===== src/rtl/phase_seq_pkg.sv =====
// rtl/phase_seq_pkg.sv - shared types and constants for the N-phase sequencer
// Contents: state encoding (ST_ACTIVE/ST_RELEASE/ST_SPACER), spacer counter width,
//           idx_width() helper returning the phase-index width for a phase count.
package phase_seq_pkg;

    typedef enum logic [1:0] {
        ST_ACTIVE  = 2'd0,
        ST_RELEASE = 2'd1,
        ST_SPACER  = 2'd2
    } state_e;

    localparam int SP_CNT_W = 4;

    // Width of an index able to address n phases; never below one bit.
    function automatic int idx_width(input int n);
        return (n <= 2) ? 1 : $clog2(n);
    endfunction

endpackage


===== src/rtl/phase_seq_wdog.sv =====
// rtl/phase_seq_wdog.sv - handshake watchdog counter with clear and expire
// Ports: clk, rst (async, active-high), en_i (count this cycle), clr_i (restart count),
//        expire_o (high during the LIMIT-th consecutive enabled cycle).
module phase_seq_wdog #(
    parameter int LIMIT = 64
) (
    input  logic clk,
    input  logic rst,
    input  logic en_i,
    input  logic clr_i,
    output logic expire_o
);

    localparam int CNT_W = $clog2(LIMIT + 1);

    logic [CNT_W-1:0] cnt_q, cnt_d;

    // cnt_q holds the number of enabled cycles already completed, so the
    // LIMIT-th cycle is the one where cnt_q == LIMIT-1.
    assign expire_o = en_i && (cnt_q == CNT_W'(LIMIT - 1));

    always_comb begin
        cnt_d = cnt_q;
        if (clr_i || !en_i) begin
            cnt_d = '0;
        end else begin
            cnt_d = cnt_q + CNT_W'(1);
        end
    end

    always_ff @(posedge clk or posedge rst) begin
        if (rst) begin
            cnt_q <= '0;
        end else begin
            cnt_q <= cnt_d;
        end
    end

endmodule


===== src/rtl/phase_seq_gen.sv =====
// rtl/phase_seq_gen.sv - N-phase one-hot sequencer with return-to-null handshake
// Ports: clk, rst (async, active-high), run_i (allow leaving SPACER), ack_i (stage ack),
//        ph_o (one-hot phase enables), ph_idx_o (current/last phase), busy_o (not in SPACER),
//        rot_cnt_o (completed rotations, wraps), err_o (sticky watchdog error).
// Option: define PHASE_SEQ_TIMEOUT_EN to add the handshake watchdog (phase_seq_wdog).
module phase_seq_gen
    import phase_seq_pkg::*;
#(
    parameter int NUM_PHASES     = 3,
    parameter int SPACER_CYCLES  = 2,
    parameter int ROT_W          = 8,
    parameter int TIMEOUT_CYCLES = 64
) (
    input  logic                          clk,
    input  logic                          rst,
    input  logic                          run_i,
    input  logic                          ack_i,
    output logic [NUM_PHASES-1:0]         ph_o,
    output logic [$clog2(NUM_PHASES)-1:0] ph_idx_o,
    output logic                          busy_o,
    output logic [ROT_W-1:0]              rot_cnt_o,
    output logic                          err_o
);

    localparam int IDX_W = idx_width(NUM_PHASES);
    localparam logic [SP_CNT_W-1:0] SP_LOAD =
        (SPACER_CYCLES > 0) ? SP_CNT_W'(SPACER_CYCLES - 1) : '0;
    localparam logic [IDX_W-1:0] LAST_IDX = IDX_W'(NUM_PHASES - 1);

    state_e                state_q, state_d;
    logic [IDX_W-1:0]      idx_q, idx_d;
    logic [SP_CNT_W-1:0]   sp_cnt_q, sp_cnt_d;
    logic [ROT_W-1:0]      rot_cnt_q, rot_cnt_d;
    logic [NUM_PHASES-1:0] ph_q, ph_d;
    logic                  busy_q, busy_d;
    logic                  err_q, err_d;
    logic                  advance;
    logic                  wd_expire;

`ifdef PHASE_SEQ_TIMEOUT_EN
    logic wd_en;
    logic wd_clr;

    assign wd_en  = (state_q != ST_SPACER);
    assign wd_clr = (state_d != state_q);

    phase_seq_wdog #(
        .LIMIT (TIMEOUT_CYCLES)
    ) u_wdog (
        .clk      (clk),
        .rst      (rst),
        .en_i     (wd_en),
        .clr_i    (wd_clr),
        .expire_o (wd_expire)
    );
`else
    assign wd_expire = 1'b0;
`endif

    always_comb begin
        state_d   = state_q;
        idx_d     = idx_q;
        sp_cnt_d  = sp_cnt_q;
        rot_cnt_d = rot_cnt_q;
        advance   = 1'b0;

        case (state_q)
            ST_ACTIVE: begin
                // A level already high on entry counts as the ack.
                if (ack_i || wd_expire) begin
                    state_d = ST_RELEASE;
                end
            end
            ST_RELEASE: begin
                if (!ack_i || wd_expire) begin
                    if (SPACER_CYCLES > 0) begin
                        state_d  = ST_SPACER;
                        sp_cnt_d = SP_LOAD;
                    end else begin
                        advance = 1'b1;
                    end
                end
            end
            ST_SPACER: begin
                // run_i only gates the exit; the count runs down regardless.
                if (sp_cnt_q != '0) begin
                    sp_cnt_d = sp_cnt_q - SP_CNT_W'(1);
                end else if (run_i) begin
                    advance = 1'b1;
                end
            end
            default: begin
                state_d = ST_ACTIVE;
            end
        endcase

        if (advance) begin
            state_d = ST_ACTIVE;
            if (idx_q == LAST_IDX) begin
                idx_d     = '0;
                rot_cnt_d = rot_cnt_q + ROT_W'(1);
            end else begin
                idx_d = idx_q + IDX_W'(1);
            end
        end

        // Outputs are decoded from the next state so they leave a flop.
        ph_d   = (state_d == ST_ACTIVE) ? (NUM_PHASES'(1) << idx_d) : '0;
        busy_d = (state_d != ST_SPACER);
        err_d  = err_q | wd_expire;
    end

    always_ff @(posedge clk or posedge rst) begin
        if (rst) begin
            state_q   <= ST_ACTIVE;
            idx_q     <= '0;
            sp_cnt_q  <= '0;
            rot_cnt_q <= '0;
            ph_q      <= NUM_PHASES'(1);
            busy_q    <= 1'b1;
            err_q     <= 1'b0;
        end else begin
            state_q   <= state_d;
            idx_q     <= idx_d;
            sp_cnt_q  <= sp_cnt_d;
            rot_cnt_q <= rot_cnt_d;
            ph_q      <= ph_d;
            busy_q    <= busy_d;
            err_q     <= err_d;
        end
    end

    assign ph_o      = ph_q;
    assign ph_idx_o  = $clog2(NUM_PHASES)'(idx_q);
    assign busy_o    = busy_q;
    assign rot_cnt_o = rot_cnt_q;
    assign err_o     = err_q;

endmodule

===== config.mk =====
export PLATFORM = asap7
export DESIGN_NAME = phase_seq_gen
export DESIGN_NICKNAME = d
export VERILOG_FILES = /design/src/rtl/phase_seq_pkg.sv /design/src/rtl/phase_seq_wdog.sv /design/src/rtl/phase_seq_gen.sv
export SDC_FILE = /design/constraint.sdc
export NUM_CORES = 1
export LEC_CHECK = 0
export BUFFER_PORTS_ARGS = -buffer_cell BUFx2_ASAP7_75t_R
export CORE_MARGIN = 2
export CORE_UTILIZATION = 56
export CORNER = TC
export CTS_CLUSTER_SIZE = 28
export DETAILED_ROUTE_END_ITERATION = 16
export PLACE_DENSITY_LB_ADDON = 0.05
export REMOVE_ABC_BUFFERS = 1
export SLEW_MARGIN = 10
export SYNTH_ARGS = -nofsm -noshare
export SYNTH_HDL_FRONTEND = slang
export SYNTH_SLANG_ARGS = --single-unit

===== constraint.sdc =====
# times in ps, capacitances in fF
create_clock -name clk -period 310 [get_ports clk]
set_clock_uncertainty 20 [all_clocks]
set_input_delay 15.5 -clock clk [delete_from_list [all_inputs] [get_ports clk]]
set_output_delay 15.5 -clock clk [all_outputs]
set_load 2 [all_outputs]

===== asap7_excerpts/config.mk =====
# Some lines of asap7/config.mk
# A value set with ?= is a default, which the design's own settings replace.
export DONT_USE_CELLS          = *x1p*_ASAP7* *xp*_ASAP7*
export DONT_USE_CELLS          += SDF* ICG*
export IO_PLACER_H             ?= M4
export IO_PLACER_V             ?= M5
export MIN_ROUTING_LAYER       ?= M2
export MIN_CLK_ROUTING_LAYER   ?= M4
export MAX_ROUTING_LAYER       ?= M7

===== asap7_excerpts/tech.lef =====
# Some lines of asap7/lef/asap7_tech_1x_201209.lef
LAYER M2
  TYPE ROUTING ;
  DIRECTION HORIZONTAL ;
  WIDTH 0.018 ;
  PITCH 0.045 0.036 ;
END M2
LAYER M3
  TYPE ROUTING ;
  DIRECTION VERTICAL ;
  PITCH 0.036 ;
  WIDTH 0.018 ;
END M3
LAYER M4
  TYPE ROUTING ;
  DIRECTION HORIZONTAL ;
  PITCH 0.048 ;
  WIDTH 0.024 ;
END M4
LAYER M5
  TYPE ROUTING ;
  DIRECTION VERTICAL ;
  PITCH 0.048 ;
  WIDTH 0.024 ;
END M5
LAYER M6
  TYPE ROUTING ;
  DIRECTION HORIZONTAL ;
  PITCH 0.064 ;
  WIDTH 0.032 ;
END M6
LAYER M7
  TYPE ROUTING ;
  DIRECTION VERTICAL ;
  PITCH 0.064 ;
  WIDTH 0.032 ;
  TYPE ROUTING ;
  DIRECTION VERTICAL ;
END M7
# Some lines of asap7/lef/asap7sc7p5t_28_R_1x_220121a.lef
SITE asap7sc7p5t
  CLASS CORE ;
  SIZE 0.054 BY 0.270 ;
END asap7sc7p5t

===== asap7_excerpts/setRC.tcl =====
# Some lines of asap7/setRC.tcl
# kohm/um and fF/um, for estimates until the routed wires are extracted.
set_layer_rc -layer M2 -resistance 4.62311E-02 -capacitance 1.84542E-01
set_layer_rc -layer M3 -resistance 3.63251E-02 -capacitance 1.53955E-01
set_layer_rc -layer M4 -resistance 2.03083E-02 -capacitance 1.89434E-01
set_layer_rc -layer M5 -resistance 1.93005E-02 -capacitance 1.71593E-01
set_layer_rc -layer M6 -resistance 1.18619E-02 -capacitance 1.76146E-01
set_layer_rc -layer M7 -resistance 1.25311E-02 -capacitance 1.47030E-01
set_wire_rc -signal -resistance 3.23151E-02 -capacitance 1.73323E-01
set_wire_rc -clock -resistance 5.13971E-02 -capacitance 1.44549E-01

===== asap7_excerpts/cells.lib =====
/* Excerpt of the cell library that the flow read, with its values unchanged. Cells: for some kinds
   of gate, the type with the most instances after synthesis (run 1). It also covers part of the
   worst setup path after layout (run 1). Some of that path's arcs have their delay table, in full.
   Of an arc's conditions, only those that set its delay on the path are kept. The other tables are
   samples, cut to their first index points. All files have the units and conditions of the first.
   Everything else is left out. */
/* asap7/lib/NLDM/asap7sc7p5t_INVBUF_RVT_TT_nldm_220122.lib.gz */
library (asap7sc7p5t_INVBUF_RVT_TT_nldm_211120) {
  delay_model : table_lookup;
  capacitive_load_unit (1,ff);
  leakage_power_unit : "1pW";
  time_unit : "1ps";
  voltage_unit : "1V";
  nom_temperature : 25;
  nom_voltage : 0.7;
  operating_conditions (PVT_0P7V_25C) {
    process : 1;
    temperature : 25;
    voltage : 0.7;
  }
  cell (INVx1_ASAP7_75t_R) {
    area : 0.04374;
    leakage_power () {
      value : 51.1588;
    }
    pin (Y) {
      direction : output;
      function : "!A";
    }
    pin (A) {
      direction : input;
      capacitance : 0.619928;
    }
  }
}
/* asap7/lib/NLDM/asap7sc7p5t_SEQ_RVT_TT_nldm_220123.lib */
library (asap7sc7p5t_SEQ_RVT_TT_nldm_220123) {
  power_lut_template (passive_power_template_7x1) {
    variable_1 : input_transition_time;
  }
  cell (DFFASRHQNx1_ASAP7_75t_R) {
    area : 0.37908;
    leakage_power () {
      value : 288.555;
    }
    pin (QN) {
      direction : output;
      function : "IQN";
    }
    pin (CLK) {
      direction : input;
      capacitance : 0.462899;
      internal_power () {
        when : "(!D * !RESETN * !SETN * !QN)";
        rise_power (passive_power_template_7x1) {
          index_1 ("5, 10");
          values ( \
            "0.267014, 0.264108" \
          );
        }
      }
    }
    pin (D) {
      direction : input;
      capacitance : 0.561679;
    }
    pin (RESETN) {
      direction : input;
      capacitance : 0.73979;
    }
    pin (SETN) {
      direction : input;
      capacitance : 1.07945;
    }
    ff (IQN,IQNN) {
      clear : "!SETN";
      clocked_on : "CLK";
      next_state : "!D";
      preset : "!RESETN";
    }
  }
}
/* asap7/lib/NLDM/asap7sc7p5t_SIMPLE_RVT_TT_nldm_211120.lib.gz */
library (asap7sc7p5t_SIMPLE_RVT_TT_nldm_211120) {
  lu_table_template (delay_template_7x7_x1) {
    variable_1 : input_net_transition;
    variable_2 : total_output_net_capacitance;
  }
  cell (OR3x1_ASAP7_75t_R) {
    area : 0.08748;
    leakage_power () {
      value : 98.7865;
    }
    pin (Y) {
      direction : output;
      function : "(A) + (B) + (C)";
    }
    pin (A) {
      direction : input;
      capacitance : 0.591509;
    }
    pin (B) {
      direction : input;
      capacitance : 0.553062;
    }
    pin (C) {
      direction : input;
      capacitance : 0.553348;
    }
  }
  cell (OR5x1_ASAP7_75t_R) {
    area : 0.11664;
    pin (Y) {
      direction : output;
      function : "(A) + (B) + (C) + (D) + (E)";
      timing () {
        related_pin : "E";
        timing_sense : positive_unate;
        timing_type : combinational;
        cell_fall (delay_template_7x7_x1) {
          index_1 ("5, 10, 20, 40, 80, 160, 320");
          index_2 ("0.72, 1.44, 2.88, 5.76, 11.52, 23.04, 46.08");
          values ( \
            "45.4282, 49.9858, 57.2298, 69.0952, 89.6148, 127.793, 202.651", \
            "46.5301, 51.051, 58.3369, 70.1981, 90.7104, 128.885, 203.747", \
            "48.4148, 52.9409, 60.2208, 72.0801, 92.6114, 130.787, 205.631", \
            "51.6454, 56.1852, 63.4548, 75.3126, 95.836, 134.026, 208.878", \
            "56.4926, 61.1164, 68.4875, 80.4544, 101.062, 139.182, 214.048", \
            "62.7173, 67.5539, 75.1443, 87.3886, 108.389, 146.953, 221.826", \
            "71.0968, 76.2651, 84.3625, 97.1768, 118.579, 157.382, 232.573" \
          );
        }
      }
    }
    pin (A) {
      direction : input;
      capacitance : 0.516661;
    }
    pin (B) {
      direction : input;
      capacitance : 0.469667;
    }
    pin (C) {
      direction : input;
      capacitance : 0.468006;
    }
    pin (D) {
      direction : input;
      capacitance : 0.468636;
    }
    pin (E) {
      direction : input;
      capacitance : 0.505944;
    }
  }
  cell (XNOR2x2_ASAP7_75t_R) {
    area : 0.16038;
    pin (Y) {
      direction : output;
      function : "(A * B) + (!A * !B)";
      timing () {
        related_pin : "B";
        timing_sense : negative_unate;
        timing_type : combinational;
        when : "!A";
        cell_rise (delay_template_7x7_x1) {
          index_1 ("5, 10, 20, 40, 80, 160, 320");
          index_2 ("1.44, 2.88, 5.76, 11.52, 23.04, 46.08, 92.16");
          values ( \
            "28.2009, 31.5034, 37.5101, 49.0756, 71.9245, 117.524, 208.631", \
            "29.7374, 33.0178, 39.0257, 50.5758, 73.4686, 119.048, 210.176", \
            "32.7222, 36.0274, 42.0367, 53.5888, 76.4557, 122.054, 213.177", \
            "37.669, 40.9712, 46.978, 58.5278, 81.3783, 126.973, 218.096", \
            "44.5061, 47.8157, 53.7842, 65.2982, 88.2336, 133.836, 224.96", \
            "53.7529, 57.0743, 63.1054, 74.6642, 97.5038, 143.118, 234.351", \
            "66.361, 69.7337, 75.8047, 87.4162, 110.3, 156.066, 247.003" \
          );
        }
      }
    }
    pin (A) {
      direction : input;
      capacitance : 0.972655;
    }
    pin (B) {
      direction : input;
      capacitance : 0.940348;
    }
  }
}

# [After elaboration in Yosys (flattened, before gate mapping)]
# Cells that the tools add are included.
# Widths: inputs -> output; s select.
[op_classes] addsub=3 n_mul=0 div=0 order_cmp=0 n_eq_ne=6 shift=1 muxes=13 bitwise_logic=0 reduce_logical=6
[ops] op="$mux 2" n=5
[ops] op="$add 8x1->8 const B" n=1
[ops] op="$mux 4" n=2
[ops] op="$pmux 4 s2" n=1
[ops] op="$ne 2x2->1 const B" n=3
[ops] op="$pmux 2 s3" n=1
[ops] op="$eq 2x2->1 const B" n=2
[ops] op="$logic_not 2->1" n=2
[ops] op="$reduce_bool 4->1" n=1
[ops] op="$sub 4x1->4 const B" n=1
[ops] op="$mux 1" n=3
[ops] op="$mux 3" n=1
[ops] op="$reduce_and 3->1" n=1
[ops] op="$shl 1x2->3 const A" n=1
[ops] op="$add 2x1->2 const B" n=1
[ops] op="$eq 2x1->1 const B" n=1
[ops] op="$reduce_and 2->1" n=1
[ops] op="$reduce_bool 2->1" n=1
[word_totals] reg_bits=20 latch_bits=0 ram_bits=0 rom_bits=0 input_bits=4 output_inout_bits=15 word_cells=35 memories=0

# [Depth between registers and ports, before layout]
# Gate-level depths: netlist (run 1).
[depth] depth_word=6 mapped_depth=6 mapped_depth_nobuf=4

# [Worst setup path after synthesis (run 1)]
# No wires, ideal clock.
[synth_timing] path_kind="reg2reg" from="register state_q[0]" to="register rot_cnt_q[4] (netlist: rot_cnt_o[4])" setup_ps=26.7 arrival_time_ps=222.3 required_ps=263.3 path_slack_ps=40.9 stages_incl_launch_ff=7 n_path_buf=2 synth_period_minus_slack_ps=269.1 cell_sequence="DFFASRHQNx1 BUFx12f INVx5 OR5x1 BUFx6f OR4x1 XNOR2x1"
[synth_between] elab_chain_cells=3
[synth_rtl] element="start, declared" line="phase_seq_gen.sv:30" text="state_e state_q, state_d;"
[synth_rtl] element="start signal, assigned" line="phase_seq_gen.sv:123" text="state_q <= state_d;"
[synth_rtl] element="$eq 2x2->1" line="phase_seq_gen.sv:67" text="case (state_q)"
[synth_rtl] element="$mux 1" line="phase_seq_gen.sv:67"
[synth_rtl] element="$reduce_and 2->1 (no line)"
[synth_rtl] element="end signal, assigned" line="phase_seq_gen.sv:126" text="rot_cnt_q <= rot_cnt_d;"
[synth_rtl] element="end, declared" line="phase_seq_gen.sv:33" text="logic [ROT_W-1:0] rot_cnt_q, rot_cnt_d;"
# Every way passes these cells.
# A chain may end at the register's enable or synchronous reset.

# [Final worst setup path (run 1)]
[layout_timing] from="register sp_cnt_q[0]" to="register rot_cnt_q[5] (netlist: rot_cnt_o[5])"
[layout_between] elab_chain_cells=4
[layout_rtl] element="start, declared" line="phase_seq_gen.sv:32" text="logic [SP_CNT_W-1:0] sp_cnt_q, sp_cnt_d;"
[layout_rtl] element="start signal, assigned" line="phase_seq_gen.sv:125" text="sp_cnt_q <= sp_cnt_d;"
[layout_rtl] element="$reduce_bool 4->1" line="phase_seq_gen.sv:86" text="if (sp_cnt_q != '0) begin"
[layout_rtl] element="$mux 1" line="phase_seq_gen.sv:86"
[layout_rtl] element="$mux 1" line="phase_seq_gen.sv:67"
[layout_rtl] element="$reduce_and 2->1 (no line)"
# Every way passes these cells.

# [Use of the excerpt's cells after synthesis (run 1)]
[synth_cell_usage] cell_type="DFFASRHQNx1" n=20 area_um2=7.582
[synth_cell_usage] cell_type="INVx1" n=20 area_um2=0.875
[synth_cell_usage] cell_type="OR3x1" n=7 area_um2=0.612
[synth_cell_usage] cell_type="XNOR2x2" n=2 area_um2=0.321
[synth_cell_usage] cell_type="OR5x1" n=2 area_um2=0.233
[synth_cell_usage] cell_type="other types (25)" n=56 area_um2=6.109
[synth_cell_usage] cell_type="all cells" n=107 area_um2=15.732

# [Slew, load and delay along the final worst setup path (run 1)]
# Extracted parasitics: loads include the wires, and delays are computed at the effective capacitance, not at the whole load.
[layout_path_start] path_kind="reg2reg" launch_clock_arrival_ps=45.3
[layout_arcs] cell_type="DFFASRHQNx1" pins="CLK -> QN" edge_in_out="rise -> rise" input_wire_delay_ps=0.0 input_transition_ps=31.5 fanout=4 load_cap_fF=3.22 arc_delay_ps=74.9
[layout_arcs] cell_type="NAND3x1" pins="B -> Y" edge_in_out="rise -> fall" input_wire_delay_ps=0.2 input_transition_ps=42.8 fanout=2 load_cap_fF=1.40 arc_delay_ps=17.4
[layout_arcs] cell_type="OR5x1" pins="E -> Y" edge_in_out="fall -> fall" input_wire_delay_ps=0.1 input_transition_ps=19.6 fanout=8 load_cap_fF=5.35 arc_delay_ps=69.9
[layout_arcs] cell_type="OR5x1" pins="C -> Y" edge_in_out="fall -> fall" input_wire_delay_ps=0.8 input_transition_ps=50.0 fanout=1 load_cap_fF=0.95 arc_delay_ps=53.0
[layout_arcs] cell_type="XNOR2x2" pins="B -> Y" edge_in_out="fall -> rise" input_wire_delay_ps=0.1 input_transition_ps=17.9 fanout=1 load_cap_fF=0.64 arc_delay_ps=30.3
[layout_capture] arrival_time_ps=292.1 required_ps=322.2 path_slack_ps=30.1

==> flow_summary.yaml, run 1 <==
place:
  dp_slack_ps: 35.56
  portBuffers: 17
  dpl.hpwl_um: 213
  gp_congestion: 0.4934
  place_inst: 181
cts:
  cts_buffer_depth: 2
  clkSinkCount: 20
  clkLatencyLatePin_ps: 46
  post-cts-setup-buffers: 0
  htreeDepth: 1
  tritoncts: "done"
  cts-root-buf: "BUFx2"
  cts.clk_slew.worst_paths_ps: 35
  cts_buffers: 3
layout:
  fin_cells: 191
  regArea_um2: 7.582
  final_util_pct: 72.71
  drive_above_1_share_pct: 30.72
  finalNetCount: 158
  diodes: 0
  multi_input_area_um2: 6.284
  area_growth_pct: 24.19
  fillers: 149
run_status:
  outcome: "finished clean"
route:
  drt_iter0_drc: 17
  num_vias: 1042
  avgViaCountPerCell: 5.455
  drcViolationCount: 0
  routed_wl_um: 273
  ant_nets: 0
  dr.pass1.iters: 2
  routedWlPerCell_um: 1.429
timing:
  layout_worst_path_cycle_share_pct: 90.30
  finalHoldViolations: 0
  max_slew_margin_pct: 76.30
  rsz0062_at_grt: "no"
  fin_setup_tns_ps: 0
  setup_violations: 0
  drv_slew: 0
  tightest_slew_ps: 75.83
  max_freq_ghz: 3.572
  setup_ws_ps: 30.08
  fin_crit_ps: 279.9
logic_synthesis:
  synth_ff_type: "DFFASRHQNx1"
  synth-seq-cells: 20
  synthCells: 107
  synthArstFlopShare_pct: 100.0
  ys_types: 30
  synth_area_um2: 15.73
  syn_area_per_cell_um2: 0.1470
  ys_warn_count: 1
  ys_seq_area_share_pct: 48.19
global_routing:
  grt_overflow: 0
  track_usage_pct: 4.078
  grt_max_degree: 21
  grt_pass1_vias: 984
  grt_pass1_wl_um: 465
floorplan:
  core_region_area_um2: 26.87
  die_h_um: 9.300
  die-area_um2: 86.49
  start_util_pct: 58.55
  row_count: 19
  ios: 19
  die_x_um: 9.300
run:
  drv_cap: 0
setup_path:
  crit_top_cell: "OR5x1"
  critPathBufInv: 0
  cp-endpoint: "rot_cnt_o[5]"
  crit_fanout: 8
  required_ps: 322
  worstPathArrival_ps: 292
  rr_startpoint: "sp_cnt_q[0]"
  crit_type: "reg2reg"
  startpoint: "sp_cnt_q[0]"
  path_delay_family: "simple AND/OR/NAND/NOR gates"
  reg2regPathDepth: 4
  crit_chain: "NAND3x1, OR5x1, OR5x1, XNOR2x2"
  reg2reg_to: "rot_cnt_o[5]"
  slowest_stage: "DFFASRHQNx1"
  max_stage_delay_ps: 75
  start_kind: "flop"
  cp-end-kind: "flop"
  rrSetupSlack_ps: 30
  worst-path-stages: 4
pwr:
  powerDensity_mw_per_mm2: 16910
  power_mw: 0.3304
  vdd_drop_max_uv: 9258
  p_leak_nw: 12.07
min_path:
  hp-class: "in2async"
## layout make-up
cell class / count / share of cell area (%)
Clock buffer: 4 / 2.015
Tie cell: 21 / 4.701
Sequential cell: 20 / 38.81
Timing Repair Buffer: 29 / 11.27
Tap cell: 38 / 5.672
Inverter: 22 / 5.373
Multi-Input combinational cell: 57 / 32.16
## metal layers
metal | routed length (µm) | GRT usage (%) | vias to the layer above
M4 | 18 | 1.572 | 11
M2 | 107 | 8.357 | 580
M3 | 139 | 8.470 | 43
M6 | 0 | 0 | 0
M1 | - | - | 408
M7 | 0 | 0 | -
M5 | 8 | 1.358 | 0
## Yosys cell counts, drive strengths merged, types with 2 or more instances
master | instances | share of area [%]
AND2 | 3 | 1.7
AND3 | 5 | 2.8
AND4 | 2 | 1.3
AO21 | 5 | 2.8
BUF | 6 | 4.6
DFFASRHQN | 20 | 48
INV | 22 | 6.7
NAND2 | 6 | 3.7
OA21 | 3 | 1.9
OAI22 | 3 | 2.8
OR2 | 2 | 1.1
OR3 | 7 | 3.9
OR4 | 6 | 3.9
OR5 | 2 | 1.5
XNOR2 | 7 | 7.6
## power breakdown
group	total [mW]	internal, mW	switching [mW]
Combinational	0.159	0.0741	0.0846
Sequential	0.128	0.102	0.0255
Clock	0.0437	0.0208	0.0229
## cells by family (layout without fill, tap and decap cells)
kind of cell,count (synthesis),in the layout,share of synthesized area [%]
AOI/OAI and AO/OA,14,14,9.917
xor gates and xnor gates,8,8,8.619
buffers and inverters,28,55,11.31
DFF,20,20,48.19
other,2,21,0.5561
and+or+nand+nor,35,35,21.41
## through the flow
stage	instance area [µm²]	hold WS (ps)
2_1_floorplan	15.83	1.309
4_1_cts	19.54	2.239
3_5_place_dp	18.71	22.31
5_1_grt	19.54	1.145
6_report	19.54	1.076
3_3_place_gp	18.71	22.76
## worst reg2reg max path, stage by stage, from the launching register on
cell and delay (ps):
DFFASRHQNx1 75, NAND3x1 18, OR5x1 70, OR5x1 54, XNOR2x2 30
## what timing repair did
item                                   4_1_cts  5_1_grt
endpoints found under the hold margin       24        0
resized for setup                            0        0
hold buffers                                 6        0
## layout by cell type, fill, tap and decap left out, drive strengths merged, types with 2 or more instances in the layout
master and instances:
AO21 5, TIEHI 20, OR2 2, BUF 33
DFFASRHQN 20, OR4 6, XNOR2 7, INV 22
AND4 2, OR5 2, OR3 7, OAI22 3
NAND2 6, OA21 3, AND2 3, AND3 5
## worst min-delay path by stage
stage / cells past startpoint / slack, ps / endpoint / startpoint
final: 5 / 1 / ph_o[2] / rst
after global routing: 5 / 1 / ph_o[2] / rst
after CTS: 5 / 2 / rot_cnt_o[7] / rst
after detailed placement: 2 / 22 / state_q[0] / ack_i
after global placement: 2 / 23 / state_q[0] / ack_i
after floorplan: 1 / 1 / state_q[0] / ack_i
## registers in the layout (all words and copies together) (netlist names)
register / cells
ph_idx_o: 2
busy_o: 1
rot_cnt_o: 8
sp_cnt_q: 4
ph_o: 3
state_q: 2
No activity file was read; power rests on OpenSTA's default activity.
==> run 2: changes to the inputs <==
- CORE_UTILIZATION: 56 -> 50
- MAX_ROUTING_LAYER: not set -> M5
- SLEW_MARGIN: 10 -> not set
==> flow_summary.yaml, run 2 (synthesized netlist as in run 1, its figures left out) <==
timing:
  tightest_slew_ps: 177.7
  fin_crit_ps: 287.8
  max_slew_margin_pct: 44.48
  setup_violations: 0
  max_freq_ghz: 3.475
  layout_worst_path_cycle_share_pct: 92.84
  finalHoldViolations: 0
  rsz0062_at_grt: "no"
  drv_slew: 0
  fin_setup_tns_ps: 0
layout:
  final_cell_mix: "BUFx2 (25), INVx1 (20), DFFASRHQNx1 (20), TIEHIx1 (20), OR3x1 (7)"
  area_growth_pct: 24.09
  drive_above_1_share_pct: 30.26
  fin_cells: 192
  layout_commonest_cell: "BUFx2"
  largest_reg_flops: 8
  finalNetCount: 157
  fin_area_um2: 19.52
  diodes: 0
cts:
  clkLatencyLatePin_ps: 46
  cts.clk_slew.worst_paths_ps: 35
  cts_buffers: 3
  ctsHoldBuffers: 5
  clkSinkCount: 20
  tritoncts: "done"
  htreeDepth: 1
  cts-root-buf: "BUFx2"
  cts_buffer_depth: 2
  cts-resized-gates: 0
  post-cts-setup-buffers: 0
route:
  num_vias: 1026
  routedWlPerCell_um: 1.453
  drt_iter0_drc: 21
  drcViolationCount: 0
  ant_nets: 0
  routed_wl_um: 279
  dr.pass1.iters: 2
  avgViaCountPerCell: 5.344
global_routing:
  m4_usage_pct: 1.485
  grt-busiest-layer: "M2"
  track_usage_pct: 5.061
  grt_pass1_wl_um: 454
  grt_pass1_vias: 1018
  grt_overflow: 0
  m2_usage_pct: 8.000
  m3_usage_pct: 7.878
  grt_max_degree: 21
setup_path:
  crit_type: "reg2reg"
  required_ps: 319
  crit_fanout: 7
  crit_chain: "NAND3x1, OR5x1, BUFx3, OR3x1, XNOR2x1"
  cp-end-kind: "flop"
  start_kind: "flop"
  slowest_stage: "DFFASRHQNx1"
  worstPathArrival_ps: 296
  max_stage_delay_ps: 77
floorplan:
  start_util_pct: 52.89
  ios: 19
  row_count: 20
  core_region_area_um2: 29.74
  die_h_um: 9.609
  die_x_um: 9.609
  die-area_um2: 92.33
pwr:
  vdd_drop_max_uv: 8103
  powerDensity_mw_per_mm2: 17080
  p_leak_nw: 12.01
place:
  portBuffers: 17
  place_inst: 183
  dpl.hpwl_um: 220.2
  placed_cell_area_um2: 18.76
  gp_congestion: 0.5394
run:
  drv_cap: 0
min_path:
  hp-class: "in2async"
run_status:
  outcome: "finished clean"
==> run 2: report_power, final <==
group          switching, mW  internal (mW)  total, mW
Combinational         0.0876         0.0760      0.164
Clock                 0.0233         0.0208     0.0441
Sequential            0.0233          0.102      0.126
==> run 2: metal layers <==
metal  wire, µm  share of wire (%)  vias up
M1            -                  -      406
M2          107                 38      564
M3          139                 50       44
M4           20                7.2       12
M5           11                3.9        0
M6            0                  0        0
M7            0                  0        -
==> run 2: layout make-up <==
| cell class | count | area (µm²) |
|---|---|---|
| fill | 176 | 10.22 |
| tie | 21 | 0.9185 |
| multi-input combinational | 57 | 6.284 |
| timing repair buffer | 28 | 2.129 |
| clock buffer | 4 | 0.3937 |
| tap | 40 | 1.166 |
| inverter | 22 | 1.050 |
| sequential | 20 | 7.582 |
==> run 2: path summary, 6_finish.rpt <==
kind / start / endpoint / slack [ps] / cells after the start
worst max-delay path: sp_cnt_q[0] / rot_cnt_o[1] / 22 / 5
worst min-delay path: rst / rot_cnt_o[7] / 1 / 3
worst max register to register: sp_cnt_q[0] / rot_cnt_o[1] / 22 / 5
worst min register to register: rot_cnt_o[7] / rot_cnt_o[7] / 45 / 2
max in group asynchronous: rst / ph_o[0] / 190 / 3
min in group clk: ack_i / ph_o[1] / 10 / 5
==> run 2: metrics by stage <==
stage	utilization, %	hold WS, ps	setup WS, ps	power (mW)
after global placement	63.09	20.89	30.80	0.2880
after detailed placement	63.09	20.93	25.94	0.2904
after global routing	65.64	7.218	15.44	0.3471
after floorplan	-	1.309	2.673	0.2435
final	65.64	1.012	22.20	0.3335
after CTS	65.64	5.232	23.40	0.3352
==> run 2: critical path: cells and delay by family, from the launching register on <==
family                 cells  cell delay (ps)
AND/OR/NAND/NOR            3              122
flip-flops                 1               77
buffers and inverters      1               35
XOR/XNOR                   1               14
